[config.mk]
export PLATFORM = ihp-sg13g2
export DESIGN_NAME = tlk2711_tx_sched
export DESIGN_NICKNAME = d
export VERILOG_FILES = /design/src/rtl/tlk2711_tx_sched.sv
export SDC_FILE = /design/constraint.sdc
export NUM_CORES = 1
export LEC_CHECK = 0
export ABC_CLOCK_PERIOD_IN_PS = 2200
export CAP_MARGIN = 20
export CORE_MARGIN = 24
export CORE_UTILIZATION = 45
export DETAILED_ROUTE_END_ITERATION = 7
export DONT_BUFFER_PORTS = 1
export HOLD_SLACK_MARGIN = 0.02
export PLACE_DENSITY = 0.67
export SYNTH_ARGS = -nofsm -noshare
export SYNTH_HDL_FRONTEND = slang
export SYNTH_SLANG_ARGS = --single-unit
[constraint.sdc]
create_clock -name tx_clk -period 2.2 [get_ports tx_clk]
set_clock_uncertainty 0.15 [all_clocks]
set_input_delay 0.22 -clock tx_clk [delete_from_list [all_inputs] [get_ports tx_clk]]
set_output_delay 0.22 -clock tx_clk [all_outputs]
set_load 0.01 [all_outputs]
[src/rtl/tlk2711_tx_sched.sv]
// Transmit scheduler for a shared TLK2711 serializer port: round-robin arbitration
// between frame sources, comma/SOF/EOF framing, and idle fill between frames.
module tlk2711_tx_sched #(
    parameter int NUM_REQ = 2,
    parameter int LEN_W   = 16
) (
    input  logic                     tx_clk,
    input  logic                     rst,
    input  logic                     i_enable,
    input  logic [NUM_REQ-1:0]       i_req,
    input  logic [NUM_REQ*LEN_W-1:0] i_len,
    input  logic [NUM_REQ*16-1:0]    i_data,
    output logic [NUM_REQ-1:0]       o_rd,
    output logic [NUM_REQ-1:0]       o_grant,
    output logic                     o_busy,
    output logic                     o_frame_done,
    output logic [15:0]              o_txd,
    output logic                     o_tkmsb,
    output logic                     o_tklsb
);

    localparam int IDX_W = (NUM_REQ > 1) ? $clog2(NUM_REQ) : 1;

    localparam logic [15:0] W_IDLE = 16'hBCC5;
    localparam logic [15:0] W_SOF  = 16'hBCAB;
    localparam logic [15:0] W_EOF  = 16'hBC95;

    typedef enum logic [2:0] {
        S_IDLE,
        S_COMMA1,
        S_COMMA2,
        S_SOF,
        S_DATA,
        S_EOF
    } state_t;

    state_t             state;
    logic [IDX_W-1:0]   last;
    logic [IDX_W-1:0]   gnt_idx;
    logic [LEN_W-1:0]   len_q;
    logic [LEN_W-1:0]   cnt;
    logic               rr_found;
    logic [IDX_W-1:0]   rr_idx;
    int                 cand;
    logic [IDX_W-1:0]   cand_idx;

    // Round-robin search starting one past the last winner, wrapping modulo NUM_REQ.
    always_comb begin
        rr_found = 1'b0;
        rr_idx   = '0;
        cand     = 0;
        cand_idx = '0;
        for (int i = 1; i <= NUM_REQ; i++) begin
            cand = int'(last) + i;
            if (cand >= NUM_REQ) cand = cand - NUM_REQ;
            cand_idx = IDX_W'(cand);
            if (!rr_found && i_req[cand_idx]) begin
                rr_found = 1'b1;
                rr_idx   = cand_idx;
            end
        end
    end

    always_ff @(posedge tx_clk or posedge rst) begin
        if (rst) begin
            state   <= S_IDLE;
            last    <= IDX_W'(NUM_REQ - 1);
            gnt_idx <= '0;
            o_grant <= '0;
            len_q   <= '0;
            cnt     <= '0;
            o_txd   <= 16'h0000;
            o_tkmsb <= 1'b0;
            o_tklsb <= 1'b0;
        end else begin
            case (state)
                S_IDLE: begin
                    o_txd   <= W_IDLE;
                    o_tkmsb <= 1'b1;
                    o_tklsb <= 1'b0;
                    if (i_enable && rr_found) begin
                        gnt_idx <= rr_idx;
                        o_grant <= NUM_REQ'(1) << rr_idx;
                        last    <= rr_idx;
                        len_q   <= i_len[rr_idx*LEN_W +: LEN_W];
                        state   <= S_COMMA1;
                    end
                end
                S_COMMA1: begin
                    o_txd   <= W_IDLE;
                    o_tkmsb <= 1'b1;
                    o_tklsb <= 1'b0;
                    state   <= S_COMMA2;
                end
                S_COMMA2: begin
                    o_txd   <= W_IDLE;
                    o_tkmsb <= 1'b1;
                    o_tklsb <= 1'b0;
                    state   <= S_SOF;
                end
                S_SOF: begin
                    o_txd   <= W_SOF;
                    o_tkmsb <= 1'b1;
                    o_tklsb <= 1'b0;
                    cnt     <= '0;
                    state   <= (len_q == '0) ? S_EOF : S_DATA;
                end
                S_DATA: begin
                    // len_q is nonzero here, so len_q-1 cannot underflow.
                    o_txd   <= i_data[gnt_idx*16 +: 16];
                    o_tkmsb <= 1'b0;
                    o_tklsb <= 1'b0;
                    cnt     <= cnt + LEN_W'(1);
                    if (cnt == len_q - LEN_W'(1)) state <= S_EOF;
                end
                S_EOF: begin
                    o_txd   <= W_EOF;
                    o_tkmsb <= 1'b1;
                    o_tklsb <= 1'b0;
                    o_grant <= '0;
                    state   <= S_IDLE;
                end
                default: begin
                    o_grant <= '0;
                    state   <= S_IDLE;
                end
            endcase
        end
    end

    assign o_rd         = (state == S_DATA) ? o_grant : '0;
    assign o_busy       = (state != S_IDLE);
    assign o_frame_done = (state == S_EOF);

endmodule

==> results of run 1 <==
## flip-flops by register name (all words and copies together) (netlist names)
| register | count |
|---|---|
| o_txd | 16 |
| cnt | 16 |
| o_tkmsb | 1 |
| gnt_idx | 1 |
| o_grant | 2 |
| state | 3 |
| len_q | 16 |
| last | 1 |
## power by group through the flow
stage                     clock (mW)  combinational [mW]  sequential (mW)
after global placement             0               0.854             2.00
after detailed placement           0               0.871             2.01
after CTS                      0.367               0.974             1.99
after floorplan                    0               0.705             1.92
after global routing           0.402                1.10             2.02
final                          0.356               0.983             1.98
## worst min path at each step
stage / from / to / slack (ns) / depth (start not counted)
finish: i_len[22] / len_q[6] / 0.03 / 3
global route: i_len[28] / len_q[12] / 0.02 / 3
floorplan: last / last / 0.13 / 2
global placement: last / last / 0.14 / 2
CTS: i_len[30] / len_q[14] / 0.02 / 3
detailed placement: last / last / 0.15 / 2
## layout make-up
cell class	count	share of cell area, %
multi-input cells	278	42.2
tie cells	1	0.108
inverters	24	1.98
flip-flops and latches	56	40.9
repair buffers	70	12.9
clock buffers	9	1.95
## stage by stage
step	cells	hold WS [ns]	setup slack, ns	util (%)	cell area [sq um]
6_report	438	0.0345	0.429	53.8	6710
3_5_place_dp	392	0.151	0.456	47.9	5970
3_3_place_gp	390	0.142	0.510	47.8	5960
5_1_grt	438	0.0235	0.262	53.8	6710
2_1_floorplan	377	0.129	0.556	-	5860
4_1_cts	437	0.0216	0.440	53.6	6690
## cells in the mapped netlist (2+ instances only)
cell      number
nand3b_1       3
buf_1         17
and3_1         3
mux2_1        15
nor2_1        32
nand2b_1      16
and2_1        18
nand3_1        8
nand4_1        6
a22oi_1       16
a21oi_1       42
and4_2         2
or2_1          2
nor4_1         3
nor2_2         2
o21ai_1       48
nor3_1        10
inv_1         23
xor2_1         4
nand2_1       22
dfrbpq_1      56
xnor2_1       17
a21o_1         3
## critical path: cells and delay by family (launching register included)
kind	cells	cell delay, ns
compound gates	2	0.15
simple gates	4	0.93
mux	1	0.18
flops	1	0.24
## metal layers
layer	routed length [um]	share of wire, %
Metal2	6730	56
Metal3	5220	43
Metal4	130	1.1
Metal5	0	0
## timing repair
action,in CTS,in global routing
hold buffers,36,1
endpoints found under the hold margin,21,1
gates resized for setup,0,0
## logic make-up after synthesis
family                    count (synthesis)  share of synthesized area (%)
AOI/OAI and AO/OA                       109                           17.5
xor gates and xnor gates                 21                           5.20
buffers and inverters                    42                           4.77
DFF                                      56                           46.8
muxes                                    16                           5.29
other                                     1                          0.124
and+or+nand+nor                         132                           20.2
==> results.py, run 1 <==
metrics = {
    "run_status": {
        "status": "completed",
    },
    "worst_setup_path": {
        "crit_slowest_cell": "nand4_1",
        "worstPathMaxFanout": 7,
        "crit_start": "len_q[0]",
        "endpoint_kind": "register",
        "worstSetupEndpoint": "state[0]",
        "critPathLaunchType": "register",
        "critPathArrivalTime_ns": 1.74,
        "worstReg2RegStart": "len_q[0]",
        "critical_path_class": "reg2reg",
        "required_ns": 2.17,
        "worst_path_largest_cell_delay_ns": 0.32,
        "timing.rr.end": "state[0]",
        "rr_worst_depth": 7,
        "ff2ff_setup_slack_ns": 0.43,
        "path_cells": "nor4_2 -> nand4_1 -> nor3_1 -> mux4_1 -> a22oi_1 -> nand3b_1 -> a21oi_1",
    },
    "power": {
        "power_switching_mw": 0.936,
        "p_leak_nw": 401,
        "seqPwrFrac_pct": 59.7,
        "comb_power_share_pct": 29.6,
        "clock_power_share_pct": 10.7,
        "cellPowerDensity_mw_per_mm2": 495,
        "ir_worst_vdd_v": 0.00641,
        "netSwitchingFraction_pct": 28.2,
        "power_mw": 3.32,
        "intPower_mw": 2.39,
    },
    "timing": {
        "final_max_slew_viol_count": 0,
        "finalCritPeriodShare_pct": 80.5,
        "finalSetupViolations": 0,
        "grt_setup_unrepaired": "no",
        "slew_headroom_pct": 83.3,
        "timing.fmax_mhz": 565,
        "worstMarginPinSlew_ns": 0.419,
        "hold_viol": 0,
        "drv_fanout": 0,
        "timing.final.crit_period_ns": 1.77,
        "setup_tns_ns": 0,
    },
    "finish": {
        "fin_nets": 509,
        "regArea_sq_mm": 0.00274,
        "nFillCells": 682,
        "antenna_cells": 0,
        "area_growth_syn_to_layout_pct": 14.4,
        "multi_input_area_sq_mm": 0.00283,
        "drive_gt1_share_pct": 4.11,
        "final_cell_mix": "56 x dfrbpq_1, 48 x o21ai_1, 42 x a21oi_1",
        "final_common_cell": "dfrbpq_1",
    },
    "die": {
        "tap_cells": 0,
        "placementRows": 29,
        "io_pins": 93,
        "initial_core_util_pct": 47.0,
        "die-area_sq_mm": 0.0263,
        "die_w_um": 162,
        "coreArea_sq_mm": 0.0125,
        "dieHeight_um": 162,
    },
    "cts": {
        "root_buffer": "buf_4",
        "clk_latency_ns": 0.24,
        "post-cts-setup-buffers": 0,
        "cts_tree": "done",
        "clock_path_buffers": 2,
        "clkTransAtPathRegs_ns": 0.05,
        "cts_max_level": 3,
        "numCtsBuffers": 9,
        "clock-sinks": 56,
    },
    "placed_design": {
        "hpwl_mm": 9.33,
        "gp_congestion": 0.522,
        "port_buffers": 0,
    },
    "route": {
        "via_per_inst": 6.28,
        "routed_wl_mm": 12.1,
        "avgRoutedWirePerCell_um": 27.6,
        "drtIter0Drc": 141,
        "vias": 2751,
        "drtPass1Iterations": 4,
        "drc": 0,
        "antenna_left": 0,
    },
    "grt": {
        "grt_pass1_vias": 2840,
        "grt-busiest-layer": "Metal2",
        "grt_max_degree": 9,
        "grt_pass1_wl_mm": 18.8,
        "antenna_found_initial": 0,
        "use_metal4_pct": 0,
        "grtUsagemetal2_pct": 16.5,
        "grt_use_metal3_pct": 9.70,
        "overflow": 0,
        "track_usage_pct": 6.35,
    },
    "synth": {
        "synth_area_leaders": "dfrbpq_1 47%, o21ai_1 7.4%, a21oi_1 6.5%",
        "avgSynthCellArea_sq_um": 15.5,
        "ys_seq_area_share_pct": 46.8,
        "synthFlopType": "dfrbpq_1",
        "synth_top_area_share_pct": 46.8,
        "ys_ff_latch": 56,
        "syn_inst": 377,
        "ys.warnings.count": 1,
        "syn-num-nets": 446,
        "syn-cell-area_sq_mm": 0.00586,
        "netlist.top_cell.by_area": "dfrbpq_1",
        "yosys.cell_types.count": 32,
    },
    "hold_path": {
        "hp-class": "in2reg",
    },
    "flow_run": {
        "maxCapViolCount": 0,
    },
}
Note: power is estimated with default switching activity, not from simulation.
==> inputs of run 2 (changes only) <==
ABC_CLOCK_PERIOD_IN_PS = 1800   (was 2200)
clock period = 1.8 ns   (was 2.2 ns; I/O delays follow)
==> run 2 against run 1 <==
Flip-flop and latch count stayed put. Final cell count up 5.9%. Core utilization grew 2.8 points. Global-route usage rose by 0.47 points. Wire length increased by 7.8%.
==> results.py, run 2 (same netlist as run 1, synthesis figures left out) <==
metrics = {
    "run_status": {
        "status": "completed",
    },
    "power": {
        "p_leak_nw": 387,
        "cellPowerDensity_mw_per_mm2": 592,
        "power_switching_mw": 1.19,
        "intPower_mw": 2.99,
        "ir_worst_vdd_v": 0.00987,
        "clock_power_share_pct": 10.6,
        "netSwitchingFraction_pct": 28.4,
        "seqPwrFrac_pct": 58.1,
        "power_mw": 4.18,
        "comb_power_share_pct": 31.3,
    },
    "worst_setup_path": {
        "worstReg2RegStart": "cnt[1]",
        "rr_worst_depth": 7,
        "worstPathMaxFanout": 7,
        "endpoint_kind": "register",
        "critPathLaunchType": "register",
        "required_ns": 1.79,
        "critPathArrivalTime_ns": 1.69,
        "critical_path_class": "reg2reg",
        "ff2ff_setup_slack_ns": 0.1,
        "timing.rr.end": "cnt[15]",
    },
    "flow_run": {
        "maxCapViolCount": 0,
    },
    "timing": {
        "setup_tns_ns": 0,
        "final_max_slew_viol_count": 0,
        "timing.final.crit_period_ns": 1.70,
        "slew_headroom_pct": 88.8,
        "timing.fmax_mhz": 587,
        "worstMarginPinSlew_ns": 0.281,
        "hold_viol": 0,
        "finalSetupViolations": 0,
        "finalCritPeriodShare_pct": 94.6,
        "drv_fanout": 0,
    },
    "route": {
        "via_per_inst": 6.31,
        "routed_wl_mm": 13.0,
        "avgRoutedWirePerCell_um": 28.1,
        "antenna_left": 0,
        "drtIter0Drc": 150,
        "drtPass1Iterations": 4,
        "vias": 2927,
        "drc": 0,
    },
    "cts": {
        "root_buffer": "buf_4",
        "clock_path_buffers": 2,
        "numCtsBuffers": 9,
        "clock-sinks": 56,
        "post_cts_resized": 0,
        "cts_tree": "done",
        "clk_latency_ns": 0.24,
        "clkTransAtPathRegs_ns": 0.05,
        "cts_max_level": 3,
    },
    "die": {
        "die-area_sq_mm": 0.0263,
        "placementRows": 29,
        "io_pins": 93,
        "dieHeight_um": 162,
        "tap_cells": 0,
        "initial_core_util_pct": 47.0,
        "die_w_um": 162,
        "coreArea_sq_mm": 0.0125,
    },
    "hold_path": {
        "min_delay_path_depth": 4,
        "hold_path_end": "o_txd[2]",
        "hp-class": "in2reg",
        "min-delay-start": "i_data[2]",
    },
    "grt": {
        "grt_pass1_wl_mm": 20.4,
        "track_usage_pct": 6.82,
        "overflow": 0,
        "grt_pass1_vias": 2997,
        "grt_max_degree": 9,
        "antenna_found_initial": 0,
    },
    "finish": {
        "final_cell_mix": "56 x dfrbpq_1, 56 x dlygate4sd3_1, 48 x o21ai_1",
        "fin_util_pct": 56.6,
        "area_growth_syn_to_layout_pct": 20.4,
        "drive_gt1_share_pct": 4.53,
        "fin_nets": 535,
        "top_regs": "cnt x16, len_q x16, o_txd x16",
        "antenna_cells": 0,
    },
    "placed_design": {
        "port_buffers": 0,
        "hpwl_mm": 9.71,
        "gp_congestion": 0.503,
    },
}
run 2: cell count changes in the layout (fill, tap and decap cells not counted):
cell,delta
buf_2,+4
buf_8,-1
buf_1,+4
dlygate4sd3_1,+19
run 2: repair_timing:
action	4_1_cts	5_1_grt
endpoints found under the setup margin	0	1
setup buffers	0	2
hold buffers	56	0
endpoints found under the hold margin	28	0
run 2: final cells by class:
type	count	area, sq um
tie	1	7.26
fill	655	5410
multi-input combinational	278	2830
clock buffer	9	131
timing repair buffer	96	1210
inverter	24	132
sequential	56	2740
run 2: how the worst max path moves through the flow:
stage,start,to,slack (ns),depth (start not counted)
after global routing,len_q[1],state[0],-0.0006,8
after floorplan,cnt[1],cnt[15],0.16,8
after global placement,cnt[1],cnt[15],0.19,7
final,cnt[1],cnt[15],0.1,7
after CTS,len_q[0],state[0],0.10,8
after detailed placement,cnt[1],cnt[15],0.12,7
run 2: power groups by stage:
| stage | combinational (mW) | clock (mW) | sequential, mW |
|---|---|---|---|
| 5_1_grt | 1.45 | 0.498 | 2.46 |
| 6_report | 1.31 | 0.445 | 2.43 |
| 2_1_floorplan | 0.861 | 0 | 2.35 |
| 3_3_place_gp | 1.05 | 0 | 2.45 |
| 3_5_place_dp | 1.07 | 0 | 2.45 |
| 4_1_cts | 1.28 | 0.452 | 2.43 |
run 2: through the flow:
stage	setup slack [ns]	area, sq um	instances	hold WS [ns]
global route	-0.000574	7060	464	0.0309
CTS	0.101	7040	462	0.0328
finish	0.0967	7060	464	0.0380
floorplan	0.156	5860	377	0.129
detailed placement	0.116	6000	397	0.150
global placement	0.189	6000	397	0.142
run 2: critical path, cell delays in order (launching register included):
cell,delay [ns]
dfrbpq_1,0.27
and4_1,0.21
and4_2,0.23
and3_2,0.18
and4_2,0.23
nand4_1,0.14
mux2_1,0.17
inv_2,0.02
run 2: per-layer routing:
layer   global-route usage (%)  wire (um)  vias up
Metal3                    9.99       5380       56
Metal2                    18.2       7400     1339
Metal4                       0        243        0
Metal1                       -          -     1532
Metal5                       0          0        -
==> inputs of run 3 (changes only) <==
CORE_ASPECT_RATIO = 1.4   (was default)
==> run 3 against run 2 <==
Total power fell by 0.62%. Global-route usage fell by 0.31 points. Wire length fell by 4.8%. Via count fell by 2.2%. Count of clock-buffer cells in the layout did not move. Design area fell by 0.51%. Critical path depth did not move. Worst setup slack improved by 0.065 ns. Core utilization fell by 1.3 points. Fmax rose by 4.0%. Non-clock buffer count fell by 2. Highest routed layer unchanged.
==> results.py, run 3 (same netlist as run 1, synthesis figures left out) <==
metrics = {
    "worst_setup_path": {
        "critical_path_class": "reg2reg",
        "worst_path_largest_cell_delay_ns": 0.23,
        "worstPathMaxFanout": 5,
        "path_delay_family": "simple AND/OR/NAND/NOR gates",
        "required_ns": 1.78,
        "critPathLaunchType": "register",
        "worst_path_most_repeated_cell": "and4_2",
        "crit_slowest_cell": "dfrbpq_1",
        "endpoint_kind": "register",
        "path_buf_inv": 1,
        "critPathArrivalTime_ns": 1.62,
        "path_cells": "and4_1 -> and4_2 -> and3_2 -> and4_2 -> nand4_1 -> mux2_1 -> inv_2",
    },
    "placed_design": {
        "gp_congestion": 0.530,
        "port_buffers": 0,
        "dpl_worst_slack_ns": 0.170,
        "detailed_place.area_sq_mm": 0.00601,
        "hpwl_mm": 9.35,
    },
    "die": {
        "tap_cells": 0,
        "io_pins": 93,
        "initial_core_util_pct": 46.1,
        "die_w_um": 144,
        "coreArea_sq_mm": 0.0127,
        "die-area_sq_mm": 0.0264,
        "placementRows": 35,
        "dieHeight_um": 183,
    },
    "run_status": {
        "status": "completed",
    },
    "finish": {
        "fin_nets": 533,
        "antenna_cells": 0,
        "fin_util_pct": 55.3,
        "drive_gt1_share_pct": 4.11,
        "final_common_cell": "dfrbpq_1",
        "final_cell_area_sq_mm": 0.00702,
        "nFillCells": 691,
        "area_growth_syn_to_layout_pct": 19.8,
        "final_cell_mix": "56 x dfrbpq_1, 54 x dlygate4sd3_1, 48 x o21ai_1",
        "top_regs": "cnt x16, len_q x16, o_txd x16",
    },
    "grt": {
        "track_usage_pct": 6.51,
        "overflow": 0,
        "grt_pass1_wl_mm": 19.7,
        "grt_pass1_vias": 2967,
        "grt_max_degree": 9,
        "antenna_found_initial": 0,
    },
    "power": {
        "p_leak_nw": 400,
        "netSwitchingFraction_pct": 28.1,
        "ir_worst_vdd_v": 0.00705,
        "intPower_mw": 2.99,
        "power_switching_mw": 1.17,
        "clock_power_share_pct": 10.6,
        "cellPowerDensity_mw_per_mm2": 591,
        "comb_power_share_pct": 31.7,
        "seqPwrFrac_pct": 57.7,
    },
    "route": {
        "antenna_left": 0,
        "routed_wl_mm": 12.4,
        "drc": 0,
        "drtPass1Iterations": 4,
        "drtIter0Drc": 122,
        "avgRoutedWirePerCell_um": 26.8,
        "via_per_inst": 6.20,
        "vias": 2863,
    },
    "timing": {
        "finalCritPeriodShare_pct": 91.0,
        "finalSetupViolations": 0,
        "slew_headroom_pct": 88.2,
        "hold_viol": 0,
        "drv_fanout": 0,
        "grt_setup_unrepaired": "no",
        "worstMarginPinSlew_ns": 0.297,
        "timing.fmax_mhz": 610,
        "whs_ns": 0.0218,
        "timing.final.crit_period_ns": 1.64,
        "fin_ws_ns": 0.162,
        "setup_tns_ns": 0,
        "final_max_slew_viol_count": 0,
    },
    "cts": {
        "clock-sinks": 56,
        "numCtsBuffers": 9,
        "ctsHoldBuffers": 54,
        "cts_max_level": 3,
        "post_cts_resized": 0,
        "cts_tree": "done",
        "clkTransAtPathRegs_ns": 0.05,
        "root_buffer": "buf_4",
        "clock_path_buffers": 2,
        "post-cts-setup-buffers": 0,
        "clk_latency_ns": 0.24,
    },
    "flow_run": {
        "maxCapViolCount": 0,
    },
    "hold_path": {
        "hp-class": "in2async",
    },
}
[run 3: power groups by stage]
stage          combinational, mW  clock [mW]  sequential (mW)
6_report                    1.32       0.440             2.40
3_3_place_gp                1.07           0             2.41
4_1_cts                     1.30       0.446             2.40
5_1_grt                     1.47       0.488             2.44
3_5_place_dp                1.09           0             2.43
2_1_floorplan              0.861           0             2.35
[run 3: routing by layer]
| metal | routed length (um) | part of all wire [%] | GRT usage, % |
|---|---|---|---|
| Metal2 | 6320 | 51 | 16.1 |
| Metal3 | 5940 | 48 | 10.6 |
| Metal4 | 143 | 1.2 | 0 |
| Metal5 | 0 | 0 | 0 |
[run 3: cell type report]
cell class,count,area [sq um],share of cell area [%]
sequential,56,2740,39.1
inverter,24,132,1.89
multi-input combinational,278,2830,40.3
tie,1,7.26,0.103
clock buffer,9,131,1.86
timing repair buffer,94,1180,16.8
[run 3: per-stage QoR]
| stage | power, mW | std cells |
|---|---|---|
| floorplan | 3.21 | 377 |
| detailed placement | 3.52 | 399 |
| global route | 4.40 | 462 |
| CTS | 4.15 | 462 |
| finish | 4.15 | 462 |
| global placement | 3.49 | 399 |
[run 3: worst paths after layout]
kind / depth (start not counted) / end / startpoint / slack [ns]
hold reg to reg: 2 / last / last / 0.16
max in group asynchronous: 3 / o_txd[3] / rst / 0.99
setup / recovery: 7 / cnt[15] / cnt[3] / 0.16
setup reg to reg: 7 / cnt[15] / cnt[3] / 0.16
min in group tx_clk: 3 / len_q[13] / i_len[29] / 0.03
hold / removal: 1 / o_txd[8] / rst / 0.02
